### src/rtl/arb_requester_if.sv
// Command, arbiter and status signals of one arb_requester agent.
// The slave side is the requester itself; the master side is the command source plus arbiter.
interface arb_requester_if #(
    parameter int LEN_W = 8
);
    logic             cmd_valid;
    logic             cmd_ready;
    logic [LEN_W-1:0] cmd_len;
    logic             req;
    logic             gnt;
    logic             beat_en;
    logic             done;
    logic             err;
    logic [1:0]       err_code;
    logic             busy;

    modport master (
        output cmd_valid, cmd_len, gnt,
        input  cmd_ready, req, beat_en, done, err, err_code, busy
    );

    modport slave (
        input  cmd_valid, cmd_len, gnt,
        output cmd_ready, req, beat_en, done, err, err_code, busy
    );
endinterface

### src/rtl/arb_requester.sv
// Client-side requester for a shared req/grant arbiter: takes a burst command, requests
// the resource, runs cmd_len beats while granted, then keeps req low for GAP cycles.
module arb_requester #(
    parameter int LEN_W   = 8,
    parameter int TIMEOUT = 255,
    parameter int GAP     = 1
) (
    input  logic           clk,
    input  logic           rst,
    arb_requester_if.slave bus
);
    localparam int WAIT_W = (TIMEOUT < 1) ? 1 : $clog2(TIMEOUT + 1);
    localparam int GAP_W  = (GAP < 1) ? 1 : $clog2(GAP + 1);
    localparam logic [WAIT_W-1:0] WAIT_LAST = (TIMEOUT > 0) ? WAIT_W'(TIMEOUT - 1) : '0;
    localparam logic [GAP_W-1:0]  GAP_LAST  = (GAP > 0) ? GAP_W'(GAP - 1) : '0;

    typedef enum logic [1:0] {S_IDLE, S_REQ, S_OWN, S_GAP} state_t;

    // A finished or aborted burst backs off, unless there is no gap to hold.
    localparam state_t S_AFTER = state_t'((GAP > 0) ? S_GAP : S_IDLE);

    state_t           state, state_nxt;
    logic [LEN_W-1:0] len_q, len_nxt;
    logic [LEN_W-1:0] beat_cnt, beat_nxt;
    logic [WAIT_W-1:0] wait_cnt, wait_nxt;
    logic [GAP_W-1:0] gap_cnt, gap_nxt;
    logic             req_q;
    logic             done_q, done_nxt;
    logic             err_q, err_nxt;
    logic [1:0]       code_q, code_nxt;
    logic             cmd_ready_w;

    assign cmd_ready_w = (state == S_IDLE) && !rst;

    always_comb begin
        // NOTE: every signal gets a default before the case so no path leaves one unassigned (no latches).
        state_nxt = state;
        len_nxt   = len_q;
        beat_nxt  = beat_cnt;
        wait_nxt  = wait_cnt;
        gap_nxt   = gap_cnt;
        done_nxt  = 1'b0;
        err_nxt   = 1'b0;
        code_nxt  = 2'b00;

        unique case (state)
            S_IDLE: begin
                if (bus.cmd_valid && cmd_ready_w) begin
                    len_nxt   = (bus.cmd_len == '0) ? LEN_W'(1) : bus.cmd_len;
                    beat_nxt  = '0;
                    wait_nxt  = '0;
                    state_nxt = S_REQ;
                end
            end
            S_REQ: begin
                if (bus.gnt) begin
                    state_nxt = S_OWN;
                end else if (TIMEOUT != 0 && wait_cnt == WAIT_LAST) begin
                    state_nxt = S_AFTER;
                    gap_nxt   = '0;
                    err_nxt   = 1'b1;
                    code_nxt  = 2'b01;
                end else begin
                    wait_nxt = wait_cnt + 1'b1;
                end
            end
            S_OWN: begin
                // Losing grant means no beat this cycle, so it aborts even on the last beat.
                if (!bus.gnt) begin
                    state_nxt = S_AFTER;
                    gap_nxt   = '0;
                    err_nxt   = 1'b1;
                    code_nxt  = 2'b10;
                end else if (beat_cnt == len_q - 1'b1) begin
                    state_nxt = S_AFTER;
                    gap_nxt   = '0;
                    done_nxt  = 1'b1;
                end else begin
                    beat_nxt = beat_cnt + 1'b1;
                end
            end
            S_GAP: begin
                if (gap_cnt == GAP_LAST) begin
                    state_nxt = S_IDLE;
                end else begin
                    gap_nxt = gap_cnt + 1'b1;
                end
            end
            default: state_nxt = S_IDLE;
        endcase
    end

    always_ff @(posedge clk) begin
        // NOTE: non-blocking assignments so every register samples the pre-edge values.
        if (rst) begin
            state    <= S_IDLE;
            len_q    <= '0;
            beat_cnt <= '0;
            wait_cnt <= '0;
            gap_cnt  <= '0;
            req_q    <= 1'b0;
            done_q   <= 1'b0;
            err_q    <= 1'b0;
            code_q   <= 2'b00;
        end else begin
            state    <= state_nxt;
            len_q    <= len_nxt;
            beat_cnt <= beat_nxt;
            wait_cnt <= wait_nxt;
            gap_cnt  <= gap_nxt;
            req_q    <= (state_nxt == S_REQ) || (state_nxt == S_OWN);
            done_q   <= done_nxt;
            err_q    <= err_nxt;
            code_q   <= code_nxt;
        end
    end

    assign bus.cmd_ready = cmd_ready_w;
    assign bus.req       = req_q;
    assign bus.beat_en   = (state == S_OWN) && bus.gnt;
    assign bus.done      = done_q;
    assign bus.err       = err_q;
    assign bus.err_code  = code_q;
    assign bus.busy      = (state != S_IDLE);
endmodule

### src/flat_wrapper.sv
// flat-port wrapper written by rule: the top's interface ports become plain ports
module arb_requester_flat 
#(
    parameter int LEN_W   = 8,
    parameter int TIMEOUT = 255,
    parameter int GAP     = 1
)
  (clk, rst, bus_cmd_valid, bus_cmd_len, bus_gnt, bus_cmd_ready, bus_req, bus_beat_en, bus_done, bus_err, bus_err_code, bus_busy);
  arb_requester_if #(.LEN_W(LEN_W)) bus_i ();
  input  logic clk;
  input  logic rst;
  input wire logic [$bits(bus_i.cmd_valid)-1:0] bus_cmd_valid;
  input wire logic [$bits(bus_i.cmd_len)-1:0] bus_cmd_len;
  input wire logic [$bits(bus_i.gnt)-1:0] bus_gnt;
  output wire logic [$bits(bus_i.cmd_ready)-1:0] bus_cmd_ready;
  output wire logic [$bits(bus_i.req)-1:0] bus_req;
  output wire logic [$bits(bus_i.beat_en)-1:0] bus_beat_en;
  output wire logic [$bits(bus_i.done)-1:0] bus_done;
  output wire logic [$bits(bus_i.err)-1:0] bus_err;
  output wire logic [$bits(bus_i.err_code)-1:0] bus_err_code;
  output wire logic [$bits(bus_i.busy)-1:0] bus_busy;
  assign bus_i.cmd_valid = bus_cmd_valid;
  assign bus_i.cmd_len = bus_cmd_len;
  assign bus_i.gnt = bus_gnt;
  assign bus_cmd_ready = bus_i.cmd_ready;
  assign bus_req = bus_i.req;
  assign bus_beat_en = bus_i.beat_en;
  assign bus_done = bus_i.done;
  assign bus_err = bus_i.err;
  assign bus_err_code = bus_i.err_code;
  assign bus_busy = bus_i.busy;
  arb_requester #(.LEN_W(LEN_W), .TIMEOUT(TIMEOUT), .GAP(GAP)) u_core (.clk(clk), .rst(rst), .bus(bus_i));
endmodule
### config.mk
export PLATFORM = asap7
export DESIGN_NAME = arb_requester_flat
export DESIGN_NICKNAME = d
export VERILOG_FILES = /design/src/rtl/arb_requester_if.sv /design/src/rtl/arb_requester.sv /design/src/flat_wrapper.sv
export SDC_FILE = /design/constraint.sdc
export NUM_CORES = 1
export LEC_CHECK = 0
export BUFFER_PORTS_ARGS = -buffer_cell BUFx2_ASAP7_75t_R
export CORE_ASPECT_RATIO = 0.8
export CORE_MARGIN = 2
export CORE_UTILIZATION = 46
export CORNER = WC
export CTS_CLUSTER_DIAMETER = 5
export DETAILED_ROUTE_END_ITERATION = 6
export PLACE_DENSITY = 0.69
export SLEW_MARGIN = 5
export SYNTH_ARGS = -nofsm -noshare
export SYNTH_HDL_FRONTEND = slang
export SYNTH_SLANG_ARGS = --single-unit
### constraint.sdc
# times in ps, capacitances in fF
create_clock -name clk -period 440 [get_ports clk]
set_input_delay 110 -clock clk [delete_from_list [all_inputs] [get_ports clk]]
set_output_delay 110 -clock clk [all_outputs]
set_load 0.5 [all_outputs]
### asap7_excerpts/config.mk
# Excerpt of asap7/config.mk
# The design's config.mk overrides what is set with ?=.
export DONT_USE_CELLS          = *x1p*_ASAP7* *xp*_ASAP7*
export DONT_USE_CELLS          += SDF* ICG*
export MIN_ROUTING_LAYER       ?= M2
export MIN_CLK_ROUTING_LAYER   ?= M4
export MAX_ROUTING_LAYER       ?= M7
### asap7_excerpts/tech.lef
# Excerpt of asap7/lef/asap7_tech_1x_201209.lef
LAYER M1
  TYPE ROUTING ;
  DIRECTION VERTICAL ;
  PITCH 0.036 ;
  WIDTH 0.018 ;
END M1
LAYER M2
  TYPE ROUTING ;
  DIRECTION HORIZONTAL ;
  WIDTH 0.018 ;
  PITCH 0.045 0.036 ;
END M2
LAYER M3
  TYPE ROUTING ;
  DIRECTION VERTICAL ;
  PITCH 0.036 ;
  WIDTH 0.018 ;
END M3
LAYER M4
  TYPE ROUTING ;
  DIRECTION HORIZONTAL ;
  PITCH 0.048 ;
  WIDTH 0.024 ;
END M4
LAYER M5
  TYPE ROUTING ;
  DIRECTION VERTICAL ;
  PITCH 0.048 ;
  WIDTH 0.024 ;
END M5
LAYER M6
  TYPE ROUTING ;
  DIRECTION HORIZONTAL ;
  PITCH 0.064 ;
  WIDTH 0.032 ;
END M6
LAYER M7
  TYPE ROUTING ;
  DIRECTION VERTICAL ;
  PITCH 0.064 ;
  WIDTH 0.032 ;
  TYPE ROUTING ;
  DIRECTION VERTICAL ;
END M7
# Excerpt of asap7/lef/asap7sc7p5t_28_R_1x_220121a.lef
SITE asap7sc7p5t
  CLASS CORE ;
  SIZE 0.054 BY 0.270 ;
END asap7sc7p5t
### asap7_excerpts/setRC.tcl
# Excerpt of asap7/setRC.tcl
# kohm/um and fF/um, for estimates until the routed wires are extracted.
set_layer_rc -layer M2 -resistance 4.62311E-02 -capacitance 1.84542E-01
set_layer_rc -layer M3 -resistance 3.63251E-02 -capacitance 1.53955E-01
set_layer_rc -layer M4 -resistance 2.03083E-02 -capacitance 1.89434E-01
set_layer_rc -layer M5 -resistance 1.93005E-02 -capacitance 1.71593E-01
set_layer_rc -layer M6 -resistance 1.18619E-02 -capacitance 1.76146E-01
set_layer_rc -layer M7 -resistance 1.25311E-02 -capacitance 1.47030E-01
set_wire_rc -signal -resistance 3.23151E-02 -capacitance 1.73323E-01
set_wire_rc -clock -resistance 5.13971E-02 -capacitance 1.44549E-01
### asap7_excerpts/cells.lib
/* Excerpt of the cell library that the flow read, with its values unchanged. It holds, for a
   selection of cell families, the type with the most instances after synthesis of run 1. It also
   covers part of the worst setup path after synthesis of run 1. Some of that path's arcs have their
   delay table, with only the index points near the path's slews and loads. Where several tables fit
   an arc's edges, the slowest sets its delay; tables that set no delay on this path are left out.
   The other tables are samples, cut to their first index points. All files have the units and
   conditions of the first. Everything else is left out. */
/* asap7/lib/NLDM/asap7sc7p5t_INVBUF_RVT_SS_nldm_220122.lib.gz */
library (asap7sc7p5t_INVBUF_RVT_SS_nldm_211120) {
  delay_model : table_lookup;
  capacitive_load_unit (1,ff);
  leakage_power_unit : "1pW";
  time_unit : "1ps";
  voltage_unit : "1V";
  input_threshold_pct_fall : 50;
  input_threshold_pct_rise : 50;
  nom_temperature : 100;
  nom_voltage : 0.63;
  output_threshold_pct_fall : 50;
  output_threshold_pct_rise : 50;
  slew_lower_threshold_pct_fall : 10;
  slew_lower_threshold_pct_rise : 10;
  slew_upper_threshold_pct_fall : 90;
  slew_upper_threshold_pct_rise : 90;
  operating_conditions (PVT_0P63V_100C) {
    process : 1;
    temperature : 100;
    voltage : 0.63;
  }
  cell (INVx1_ASAP7_75t_R) {
    area : 0.04374;
    leakage_power () {
      value : 707.158;
    }
    pin (Y) {
      direction : output;
      function : "!A";
    }
    pin (A) {
      direction : input;
      capacitance : 0.578766;
      rise_capacitance : 0.578766;
      fall_capacitance : 0.578112;
    }
  }
}
/* asap7/lib/NLDM/asap7sc7p5t_OA_RVT_SS_nldm_211120.lib.gz */
library (asap7sc7p5t_OA_RVT_SS_nldm_211120) {
  lu_table_template (delay_template_7x7_x1) {
    variable_1 : input_net_transition;
    variable_2 : total_output_net_capacitance;
  }
  power_lut_template (power_template_7x7_x1) {
    variable_1 : input_transition_time;
    variable_2 : total_output_net_capacitance;
  }
  cell (OA211x2_ASAP7_75t_R) {
    area : 0.11664;
    pin (Y) {
      direction : output;
      function : "(A1 * B * C) + (A2 * B * C)";
      timing () {
        related_pin : "B";
        timing_sense : positive_unate;
        timing_type : combinational;
        when : "(A1 * A2 * C)";
        cell_fall (delay_template_7x7_x1) {
          index_1 ("5, 10, 20, 40, 80");
          index_2 ("1.44, 2.88");
          values ( \
            "52.6754, 58.8834", \
            "54.3689, 60.5942", \
            "57.5715, 63.7942", \
            "64.5959, 70.8144", \
            "79.7972, 85.8514" \
          );
        }
      }
    }
    pin (A1) {
      direction : input;
      capacitance : 0.452518;
      rise_capacitance : 0.450054;
      fall_capacitance : 0.452518;
    }
    pin (A2) {
      direction : input;
      capacitance : 0.481403;
      rise_capacitance : 0.481403;
      fall_capacitance : 0.480953;
    }
    pin (B) {
      direction : input;
      capacitance : 0.364942;
      rise_capacitance : 0.364942;
      fall_capacitance : 0.359935;
    }
    pin (C) {
      direction : input;
      capacitance : 0.375156;
      rise_capacitance : 0.375156;
      fall_capacitance : 0.368269;
    }
  }
  cell (OA21x2_ASAP7_75t_R) {
    area : 0.10206;
    leakage_power () {
      value : 2495.68;
    }
    pin (Y) {
      direction : output;
      function : "(A1 * B) + (A2 * B)";
      internal_power () {
        related_pin : "B";
        when : "(!A1 * A2)";
        rise_power (power_template_7x7_x1) {
          index_1 ("5, 10, 20");
          index_2 ("1.44, 2.88");
          values ( \
            "0.137654, 0.143701", \
            "0.135728, 0.141562", \
            "0.132475, 0.137758" \
          );
        }
      }
    }
    pin (A1) {
      direction : input;
      capacitance : 0.513005;
      rise_capacitance : 0.508331;
      fall_capacitance : 0.513005;
    }
    pin (A2) {
      direction : input;
      capacitance : 0.542924;
      rise_capacitance : 0.542924;
      fall_capacitance : 0.542145;
    }
    pin (B) {
      direction : input;
      capacitance : 0.531608;
      rise_capacitance : 0.531608;
      fall_capacitance : 0.525547;
    }
  }
}
/* asap7/lib/NLDM/asap7sc7p5t_SEQ_RVT_SS_nldm_220123.lib */
library (asap7sc7p5t_SEQ_RVT_SS_nldm_220123) {
  lu_table_template (delay_template_7x7) {
    variable_1 : input_net_transition;
    variable_2 : total_output_net_capacitance;
  }
  power_lut_template (passive_power_template_7x1) {
    variable_1 : input_transition_time;
  }
  cell (DFFHQNx1_ASAP7_75t_R) {
    area : 0.2916;
    leakage_power () {
      value : 3148.24;
    }
    pin (QN) {
      direction : output;
      function : "IQN";
      timing () {
        related_pin : "CLK";
        timing_sense : non_unate;
        timing_type : rising_edge;
        cell_fall (delay_template_7x7) {
          index_1 ("5, 10");
          index_2 ("2.88, 5.76");
          values ( \
            "90.3294, 109.369", \
            "92.1511, 111.196" \
          );
        }
      }
    }
    pin (CLK) {
      direction : input;
      capacitance : 0.446638;
      rise_capacitance : 0.446567;
      fall_capacitance : 0.446638;
      internal_power () {
        when : "(!D * !QN)";
        fall_power (passive_power_template_7x1) {
          index_1 ("5, 10, 20");
          values ( \
            "0.451302, 0.449199, 0.445102" \
          );
        }
      }
    }
    pin (D) {
      direction : input;
      capacitance : 0.524726;
      rise_capacitance : 0.524726;
      fall_capacitance : 0.518657;
    }
    ff (IQN,IQNN) {
      clocked_on : "CLK";
      next_state : "!D";
    }
  }
}
/* asap7/lib/NLDM/asap7sc7p5t_SIMPLE_RVT_SS_nldm_211120.lib.gz */
library (asap7sc7p5t_SIMPLE_RVT_SS_nldm_211120) {
  lu_table_template (delay_template_7x7_x1) {
    variable_1 : input_net_transition;
    variable_2 : total_output_net_capacitance;
  }
  cell (NOR2x2_ASAP7_75t_R) {
    area : 0.1458;
    pin (Y) {
      direction : output;
      function : "(!A * !B)";
      timing () {
        related_pin : "B";
        timing_sense : negative_unate;
        timing_type : combinational;
        cell_rise (delay_template_7x7_x1) {
          index_1 ("20, 40, 80");
          index_2 ("1.44, 2.88");
          values ( \
            "16.6781, 21.4803", \
            "20.7427, 27.0768", \
            "25.6614, 34.1829" \
          );
        }
      }
    }
    pin (A) {
      direction : input;
      capacitance : 1.81013;
      rise_capacitance : 1.75854;
      fall_capacitance : 1.81013;
    }
    pin (B) {
      direction : input;
      capacitance : 1.92722;
      rise_capacitance : 1.92722;
      fall_capacitance : 1.9247;
    }
  }
  cell (OR4x1_ASAP7_75t_R) {
    area : 0.10206;
    pin (Y) {
      direction : output;
      function : "(A) + (B) + (C) + (D)";
      timing () {
        related_pin : "D";
        timing_sense : positive_unate;
        timing_type : combinational;
        cell_fall (delay_template_7x7_x1) {
          index_1 ("10, 20, 40, 80");
          index_2 ("0.72, 1.44, 2.88");
          values ( \
            "57.9101, 64.2198, 74.318", \
            "59.705, 66.0229, 76.118", \
            "62.8918, 69.2171, 79.3043", \
            "68.3739, 74.7798, 84.9038" \
          );
        }
      }
    }
    pin (A) {
      direction : input;
      capacitance : 0.553988;
      rise_capacitance : 0.553988;
      fall_capacitance : 0.55117;
    }
    pin (B) {
      direction : input;
      capacitance : 0.50988;
      rise_capacitance : 0.503481;
      fall_capacitance : 0.50988;
    }
    pin (C) {
      direction : input;
      capacitance : 0.505853;
      rise_capacitance : 0.497947;
      fall_capacitance : 0.505853;
    }
    pin (D) {
      direction : input;
      capacitance : 0.524946;
      rise_capacitance : 0.515291;
      fall_capacitance : 0.524946;
    }
  }
}
Yosys cells after proc, flatten, opt, wreduce, memory -nomap -nowiden
Index checks and enable logic that the tools add are counted.
W data, S select, Z words.
- bits in registers: 32
- input bits: 12
- output and inout bits: 8
- logic and storage cells: 75
- $add $sub $neg: 4
- equal/unequal tests: 14
- mux-type cells: 30
- bitwise operators: 2
- reduce and logical (&&, ||, !) cells: 16
- operator list (operator ; number):
    $mux W8 ; 6
    $pmux W8 S2 ; 2
    $add A8 B1 Y8 const B ; 2
    $mux W2 ; 8
    $reduce_and A4 Y1 ; 3
    $mux W1 ; 10
    $ne A2 B2 Y1 const B ; 5
    $eq A8 B8 Y1 ; 1
    $eq A8 B8 Y1 const B ; 1
    $logic_not A8 Y1 ; 1
    $pmux W2 S4 ; 1
    $sub A8 B1 Y8 const B ; 1
    $eq A2 B2 Y1 const B ; 3
    $reduce_bool A2 Y1 ; 3
    $eq A2 B1 Y1 const B ; 2
    $pmux W2 S2 ; 1
    $logic_and A1 B1 Y1 ; 3
    $ne A3 B2 Y1 const B ; 1
    $pmux W1 S3 ; 1
    $reduce_bool A3 Y1 ; 1
    $reduce_or A3 Y1 ; 1
    $logic_not A2 Y1 ; 1
    $ne A2 B1 Y1 const B ; 1
    $not A1 Y1 ; 2
    other kinds (5) ; 5

Logic depth before layout (Yosys ltp)
Gate-level depths: netlist of run 1.
- depth in word-level cells: 7
- gate-level depth with buffers: 9
- depth with buffers taken out: 7

Least setup slack after synthesis of run 1
No wires, ideal clock.
- kind: register -> register
- from: register u_core.beat_cnt[4]
- to: register u_core.beat_cnt[0]
- library setup time: 29.9 ps
- arrival: 454.1 ps
- required time: 410.1 ps
- slack: -44.0 ps
- cell stages (with the launch flop): 8
- buffers on the path: 0
- clock period less this slack: 484.0 ps
- cell sequence: DFFHQNx1 -> XNOR2x1 -> OR5x1 -> OA211x2 -> AO21x2 -> OR4x1 -> OA211x2 -> NOR2x2
- word-level cells in the longest chain between the ends: 3
- ends and longest elaborated chain (what ; line ; RTL):
    from (decl) ; arb_requester.sv:24 ; logic [LEN_W-1:0] beat_cnt, beat_nxt;
    from (signal assigned) ; arb_requester.sv:108 ; beat_cnt <= beat_nxt;
    $eq A8 B8 Y1 ; arb_requester.sv:74 ; end else if (beat_cnt == len_q - 1'b1) begin
    $ne A2 B2 Y1 (no line) ; -- ;
    $reduce_and A4 Y1 (no line) ; -- ;
Every way passes these cells.
A chain may end at the register's enable or synchronous reset.

Final worst setup path of run 1
- from: register u_core.len_q[4]
- to: register u_core.beat_cnt[0]
- word-level cells in the longest chain between the ends: 4
- ends and longest elaborated chain (what ; line ; RTL):
    from (decl) ; arb_requester.sv:23 ; logic [LEN_W-1:0] len_q, len_nxt;
    from (signal assigned) ; arb_requester.sv:107 ; len_q <= len_nxt;
    $sub A8 B1 Y8 ; arb_requester.sv:74 ;
    $eq A8 B8 Y1 ; arb_requester.sv:74 ;
    $ne A2 B2 Y1 (no line) ; -- ;
    $reduce_and A4 Y1 (no line) ; -- ;
Every way passes these cells.

Cells and area after synthesis of run 1, for the excerpt's cell types
- instances and area (cell type ; number ; area (µm²)):
    DFFHQNx1 ; 31 ; 9.040
    INVx1 ; 30 ; 1.312
    OA21x2 ; 18 ; 1.837
    OR4x1 ; 7 ; 0.714
    OA211x2 ; 3 ; 0.350
    NOR2x2 ; 1 ; 0.146
    types not in the excerpt (29) ; 133 ; 13.414
    all cells ; 223 ; 26.813

Worst setup path after synthesis of run 1, arc by arc
No wires, ideal clock.
- kind: register -> register
- clock arrival at the launching flip-flop: 0.0 ps
- arcs (cell type ; arc ; edge in and out ; input transition (ps) ; fanout ; output load (fF) ; cell delay (ps)):
    DFFHQNx1 ; CLK to QN ; rise to fall ; 0.0 ; 6 ; 4.34 ; 98.2
    XNOR2x1 ; A to Y ; fall to fall ; 68.5 ; 2 ; 1.40 ; 47.0
    OR5x1 ; E to Y ; fall to fall ; 31.0 ; 1 ; 0.36 ; 71.9
    OA211x2 ; B to Y ; fall to fall ; 22.0 ; 2 ; 1.48 ; 58.5
    AO21x2 ; B to Y ; fall to fall ; 24.7 ; 4 ; 2.53 ; 47.3
    OR4x1 ; D to Y ; fall to fall ; 23.4 ; 1 ; 0.36 ; 57.1
    OA211x2 ; B to Y ; fall to fall ; 19.5 ; 1 ; 1.92 ; 59.5
    NOR2x2 ; B to Y ; fall to rise ; 27.0 ; 1 ; 0.52 ; 14.7
- arrival: 454.1 ps
- required time: 410.1 ps
- slack: -44.0 ps

==> metrics.md, run 1 <==
| Metric | Value |
|---|---|
| All-Layer GR Usage | `4.74%` |
| WP data required | `495 ps` |
| CTS H-tree lvls | `2` |
| DRC | `0` |
| Hold Path End | `u_core.len_q[6]` |
| Worst hold stages | `2` |
| Highest Clock Rate | `2100 MHz` |
| CTS Sinks | `31` |
| Final hold vios | `0` |
| Hold Path Class | `in2reg` |
| Hold Path Origin | `bus_cmd_len[6]` |
| Die width | `12.5 µm` |
| Syn Inst Count | `223` |
| Setup TNS | `-149 ps` |
| Headroom to the max-slew limit | `69.8%` |
| Post-layout util | `60.2%` |
| Worst-Margin Slew | `96.7 ps` |
| WP buf/inv | `0` |
| Clock Latency Late Sink | `76 ps` |
| Max-slew violation count | `0` |
| Number of DRC markers in iteration 0 | `60` |
| Grt ovf | `0` |
| DIE AREA | `136 µm²` |
| RSZ-0062 raised after global routing | `true` |
| Initial Util | `48.8%` |
| Pwr/cell area | `4740 nW/µm²` |
| Worst setup margin | `-35.4 ps` |
| Clk buf depth | `2` |
| Root buffer cell | `BUFx2` |
| Mapped Area | `26.8 µm²` |
| CP max stage delay | `105 ps` |
| Clock transition at path regs | `47 ps` |
| Reg2reg path depth | `7` |
| Largest delay share family, worst path | `compound AO/OA/AOI/OAI gates` |
| Global-route wire length before repair | `829 µm` |
| Critical path start-end classification | `reg2reg` |
| Fin crit share | `108%` |
| Worst VDD drop | `0.00114 V` |
| Die height | `10.8 µm` |
| Diode count | `0` |
| Final setup violation count | `10` |
| Max FO, Critical Path | `3` |
| Register area share after synthesis | `33.7%` |
| Core Box Area | `54.9 µm²` |
| Status | `finished with violations` |
| Vias per inst | `6.18` |
| Detailed Place HPWL | `398 µm` |
| Leak | `419 nW` |
| Crit. Startpoint | `u_core.len_q[4]` |
| Port bufs | `19` |
| CTS Buf Count | `5` |
| Synth Warn # | `1` |
| Ports | `20` |
| Yosys reg bits | `31` |
| Worst Path Arrival | `530 ps` |
| Startpoint Class | `flop` |
| Slowest library cell on the worst path | `DFFHQNx1` |
| Share of cells above drive strength 1 | `44.3%` |
| Row cnt | `24` |
| DRT Wirelength | `508 µm` |
| Worst r2r src | `u_core.len_q[4]` |
| Nets@finish | `291` |
| Failing checks | `setup timing` |
| Drt wl/cell | `1.55 µm` |
| Syn avg cell area | `0.120 µm²` |
| DRT Pass-1 Iters | `3` |
| Period minus WS final | `475 ps` |
| Reg2Reg Capture Point | `u_core.beat_cnt[0]` |
| CP Capture Type | `flop` |
| Setup skew after layout | `8.04 ps` |
| ANT nets after route | `0` |
| GPL Wtd Cong | `0.550` |
| Via count | `2,026` |
| Maxcap violations | `0` |
| Fillers | `319` |
| Vias in the first global route | `1,855` |
| CTS tree | `built` |
| CP cell instances | `XOR2x2, OR4x1, OA211x2, AO21x2, OR4x1, OA211x2, NOR2x2` |
| Syn_nets | `235` |
| # hold bufs at CTS | `0` |
| R2r setup slk | `-35 ps` |
| Pin count of the biggest net entering global routing | `17` |
| Hold Slack | `62.1 ps` |
| Netlist cell types | `35` |
| Area grow syn2layout | `23.3%` |
stage by stage:
stage	instance area (µm²)	cells	power, mW	setup WS [ps]
after global placement	31.3	312	0.116	-29.4
after floorplan	27.2	223	0.107	-37.7
after global routing	33.1	328	0.161	-43.4
final	33.1	328	0.157	-35.4
after detailed placement	31.3	312	0.116	-36.5
after CTS	32.6	325	0.154	-37.7
routing by layer:
| layer | wire length (µm) | GRT usage [%] |
|---|---|---|
| M5 | 8 | 1.25 |
| M6 | 0 | 0 |
| M7 | 0 | 0 |
| M3 | 214 | 7.89 |
| M2 | 233 | 11.5 |
| M4 | 52 | 2.63 |
synth_stat cells:
cell | number | area [µm²]
AND2x2 | 3 | 0.262
AND3x1 | 12 | 1.05
AND3x2 | 1 | 0.102
AND4x1 | 4 | 0.408
AND5x1 | 3 | 0.350
AO21x1 | 16 | 1.40
AO21x2 | 1 | 0.102
AO31x2 | 2 | 0.467
AOI211x1 | 1 | 0.175
AOI21x1 | 6 | 0.700
BUFx2 | 7 | 0.510
BUFx3 | 4 | 0.350
BUFx4 | 1 | 0.102
BUFx5 | 1 | 0.117
DFFHQNx1 | 31 | 9.04
INVx1 | 30 | 1.31
INVx2 | 1 | 0.0583
INVx5 | 1 | 0.102
MAJx2 | 1 | 0.131
NAND2x1 | 12 | 1.05
NOR2x1 | 13 | 1.14
NOR2x2 | 1 | 0.146
NOR3x1 | 1 | 0.160
OA211x2 | 3 | 0.350
OA21x2 | 18 | 1.84
OA22x2 | 1 | 0.146
OAI21x1 | 8 | 0.933
OR2x2 | 6 | 0.525
OR3x1 | 15 | 1.31
OR4x1 | 7 | 0.714
OR4x2 | 2 | 0.233
OR5x1 | 2 | 0.233
XNOR2x1 | 1 | 0.175
XNOR2x2 | 4 | 0.642
XOR2x2 | 3 | 0.481
state kept, by name, summed over array words and instances (netlist names):
register             flops
u_core.bus.req           1
u_core.state             2
u_core.len_q             8
u_core.bus.done          1
u_core.bus.err_code      2
u_core.beat_cnt          8
u_core.wait_cnt          8
u_core.bus.err           1
where the power goes:
group,internal [mW],switching [mW]
registers,0.0697,0.00375
logic,0.0243,0.0192
clock network,0.0172,0.0224
total,0.111,0.0453
logic make-up (layout without fill, tap and decap cells):
family                     count (synthesis)  after routing  synth area share [%]
and+or+nand+nor                           82             82                  28.7
AOI/OAI and AO/OA                         56             56                  22.8
buffers and inverters                     45            102                  9.52
DFF                                       31             31                  33.7
xor gates and xnor gates                   8              8                  4.84
adders and majority gates                  1              1                 0.489
how the worst max path moves through the flow:
stage / endpoint / slack [ps] / cells after the start
after global routing: u_core.beat_cnt[0] / -43 / 8
after detailed placement: u_core.beat_cnt[0] / -36 / 7
after floorplan: u_core.beat_cnt[0] / -38 / 7
after CTS: u_core.beat_cnt[0] / -38 / 7
after global placement: u_core.beat_cnt[0] / -29 / 7
final: u_core.beat_cnt[0] / -35 / 7
timing repair:
item,4_1_cts,5_1_grt
gates resized for setup,9,6
endpoints found under the hold margin,0,0
setup buffers,5,3
pin swaps,8,14
setup endpoints to repair,12,12
placed cells by master (no fill, tap or decap), types with 3 or more instances in the layout:
cell type / n
BUFx2: 56
INVx1: 30
DFFHQNx1: 30
OA21x2: 18
OR3x1: 15
AO21x1: 15
NOR2x1: 12
NAND2x1: 11
AND3x1: 11
BUFx3: 10
OAI21x1: 8
OR4x1: 7
AOI21x1: 6
OR2x2: 6
AND4x1: 4
XNOR2x2: 4
AND2x2: 3
XOR2x2: 3
OA211x2: 3
area by class of cell:
class,count,area (µm²),share of cell area [%]
Sequential cell,31,9.05,27.4
Timing Repair Buffer,62,4.81,14.6
Multi-Input combinational cell,147,15.6,47.3
Clock buffer,8,0.671,2.03
Inverter,32,1.49,4.50
Tap cell,48,1.40,4.23
Note: power is estimated with default switching activity, not from simulation.
==> inputs of run 2 (changes only) <==
- CTS_BUF_LIST: not set -> BUFx2_ASAP7_75t_R BUFx4_ASAP7_75t_R BUFx8_ASAP7_75t_R
==> run 2 against run 1 <==
- the run still ends with setup timing unresolved
- die area stayed put
- fmax increased by 0.15%
- clock skew rose by 0.35 ps
- sequential power barely moved
- first-iteration DRC count is 33% higher
- register-to-register slack about the same
- clock power up 13%
- global-route usage did not move
- critical path type unchanged
- largest power group unchanged
- highest routed layer unchanged
==> metrics.md, run 2 (same netlist as run 1, synthesis figures left out) <==
| Metric | Value |
|---|---|
| Final hold vios | `0 (unchanged)` |
| DIE AREA | `136 µm² (unchanged)` |
| Largest delay share family, worst path | `compound AO/OA/AOI/OAI gates` |
| Slowest library cell on the worst path | `DFFHQNx1` |
| Die height | `10.8 µm (unchanged)` |
| GPL Wtd Cong | `0.550 (unchanged)` |
| Root buffer cell | `BUFx2` |
| Worst slack at placement | `-36.5 ps (unchanged)` |
| Row cnt | `24 (unchanged)` |
| Worst VDD drop | `0.00125 V (+9.6%)` |
| Area after DPL | `31.3 µm² (unchanged)` |
| Power after layout | `0.162 mW (+3.3%)` |
| Logic pwr share | `27.0% (-0.9 points)` |
| Most frequent cells in the layout | `56 x BUFx2, 30 x INVx1, 30 x DFFHQNx1, 18 x OA21x2` |
| Via count | `2,032 (+0.30%)` |
| ANT nets after route | `0 (unchanged)` |
| Initial Util | `48.8% (unchanged)` |
| Area grow syn2layout | `23.8%` |
| Final setup violation count | `9 (-1)` |
| RSZ-0062 raised after global routing | `true` |
| Top Registers | `u_core.beat_cnt (8), u_core.len_q (8), u_core.wait_cnt (8)` |
| Clk buf depth | `2 (unchanged)` |
| Maxcap violations | `0 (unchanged)` |
| Critical path start-end classification | `reg2reg` |
| Port bufs | `19 (unchanged)` |
| Placed cell count | `312 (unchanged)` |
| Worst-Margin Slew | `96.4 ps (-0.274 ps)` |
| Hold Path Class | `in2reg` |
| Worst Path Arrival | `529 ps (about the same)` |
| Pint | `0.117 mW (+4.9%)` |
| DRC | `0 (unchanged)` |
| DRT Pass-1 Iters | `3 (unchanged)` |
| CTS tree | `built` |
| Highest Clock Rate | `2110 MHz (+0.15%)` |
| CP max stage delay | `105 ps (about the same)` |
| Clock Latency Late Sink | `76 ps (about the same)` |
| Die width | `12.5 µm (unchanged)` |
| Clock transition at path regs | `45 ps (-2 ps)` |
| CTS H-tree lvls | `2 (unchanged)` |
| Final Non-Filler Cells | `328 (unchanged)` |
| Diode count | `0 (unchanged)` |
| Startpoint Class | `flop` |
| Period minus WS final | `475 ps (-0.723 ps)` |
| Detailed Place HPWL | `398 µm (unchanged)` |
| All-Layer GR Usage | `4.74% (unchanged)` |
| CP cell instances | `XOR2x2, OR4x1, OA211x2, AO21x2, OR4x1, OA211x2, NOR2x2` |
| Nets@finish | `291 (unchanged)` |
| Design Area, Final | `33.2 µm² (+0.35%)` |
| Setup skew after layout | `8.39 ps (+0.350 ps)` |
| Leak | `422 nW (+0.68%)` |
| Ports | `20 (unchanged)` |
| Power share of the clock group | `27.6% (+2.4 points)` |
| Core Box Area | `54.9 µm² (unchanged)` |
| Share of cells above drive strength 1 | `44.3% (unchanged)` |
| Vias in the first global route | `1,855 (unchanged)` |
| Pin count of the biggest net entering global routing | `17 (unchanged)` |
| CTS Buf Count | `5 (unchanged)` |
| Vias per inst | `6.20 (+0.30%)` |
| Drt wl/cell | `1.55 µm (unchanged)` |
| Setup TNS | `-143 ps (+5.80 ps)` |
| Switching part of the total | `27.8% (-1.1 points)` |
| Fin crit share | `108% (-0.16 points)` |
| Most common cell after layout, fill and taps aside | `BUFx2` |
| DRT Wirelength | `508 µm (unchanged)` |
| Psw | `0.0450 mW (-0.74%)` |
| Pwr/cell area | `4880 nW/µm² (+2.9%)` |
| Grt ovf | `0 (unchanged)` |
| Max FO, Critical Path | `3 (unchanged)` |
| CTS Sinks | `31 (unchanged)` |
| Headroom to the max-slew limit | `69.9% (+0.085 points)` |
| CP Capture Type | `flop` |
| Global-route wire length before repair | `829 µm (unchanged)` |
| Sequential share of power | `45.4% (-1.5 points)` |
| Status | `finished with violations` |
| Failing checks | `setup timing` |
| Max-slew violation count | `0 (unchanged)` |
| WP data required | `495 ps (about the same)` |
| WP buf/inv | `0 (unchanged)` |
| Number of DRC markers in iteration 0 | `80 (+33%)` |
| Worst setup margin | `-34.7 ps (+0.723 ps)` |
-- run 2: changes by cell type in the layout (fill, tap and decap cells not counted) --
cell / before / now
BUFx4f: 2 / 0
BUFx8: 0 / 2
-- run 2: stage by stage --
stage | utilization (%) | hold WS [ps]
detailed placement | 57.0 | 103
finish | 60.4 | 63.5
global route | 60.4 | 58.6
CTS | 59.5 | 63.0
global placement | 57.0 | 103
floorplan | - | 92.7
-- run 2: path summary, 6_finish.rpt --
check	from	end	slack [ps]	depth (start not counted)
setup / recovery	u_core.len_q[4]	u_core.beat_cnt[0]	-35	7
hold / removal	bus_cmd_len[6]	u_core.len_q[6]	63	2
setup reg to reg	u_core.len_q[4]	u_core.beat_cnt[0]	-35	7
hold reg to reg	u_core.wait_cnt[7]	u_core.wait_cnt[7]	103	2
-- run 2: worst register-to-register path, stage delays in order (launching register included) --
cell and delay [ps]:
DFFHQNx1 105, XOR2x2 53, OR4x1 57, OA211x2 59, AO21x2 46, OR4x1 58
OA211x2 64, NOR2x2 16
-- run 2: power groups by stage --
stage / Combinational (mW) / Sequential (mW) / Clock, mW
floorplan: 0.0316 / 0.0756 / 0
global placement: 0.0397 / 0.0762 / 0
detailed placement: 0.0399 / 0.0763 / 0
CTS: 0.0413 / 0.0736 / 0.0448
global route: 0.0458 / 0.0738 / 0.0470
finish: 0.0438 / 0.0735 / 0.0447
-- run 2: timing repair --
item,CTS,global route
gates resized for setup,9,6
setup endpoints to repair,12,12
hold buffers,0,0
pin swaps,8,14
setup buffers,5,3
-- run 2: per-layer routing --
metal / routed length, µm / vias to the layer above / GRT usage (%) / share of wire [%]
M3: 215 / 81 / 7.89 / 42
M7: 0 / - / 0 / 0
M1: - / 868 / - / -
M5: 8 / 0 / 1.25 / 1.6
M4: 52 / 12 / 2.63 / 10
M2: 231 / 1071 / 11.5 / 45
M6: 0 / 0 / 0 / 0
-- run 2: area by class of cell --
cell class | count | area [µm²]
Timing Repair Buffer | 62 | 4.81
Multi-Input combinational cell | 147 | 15.6
Tap cell | 48 | 1.40
Sequential cell | 31 | 9.05
Inverter | 32 | 1.49
Fill cell | 318 | 21.8
Clock buffer | 8 | 0.787
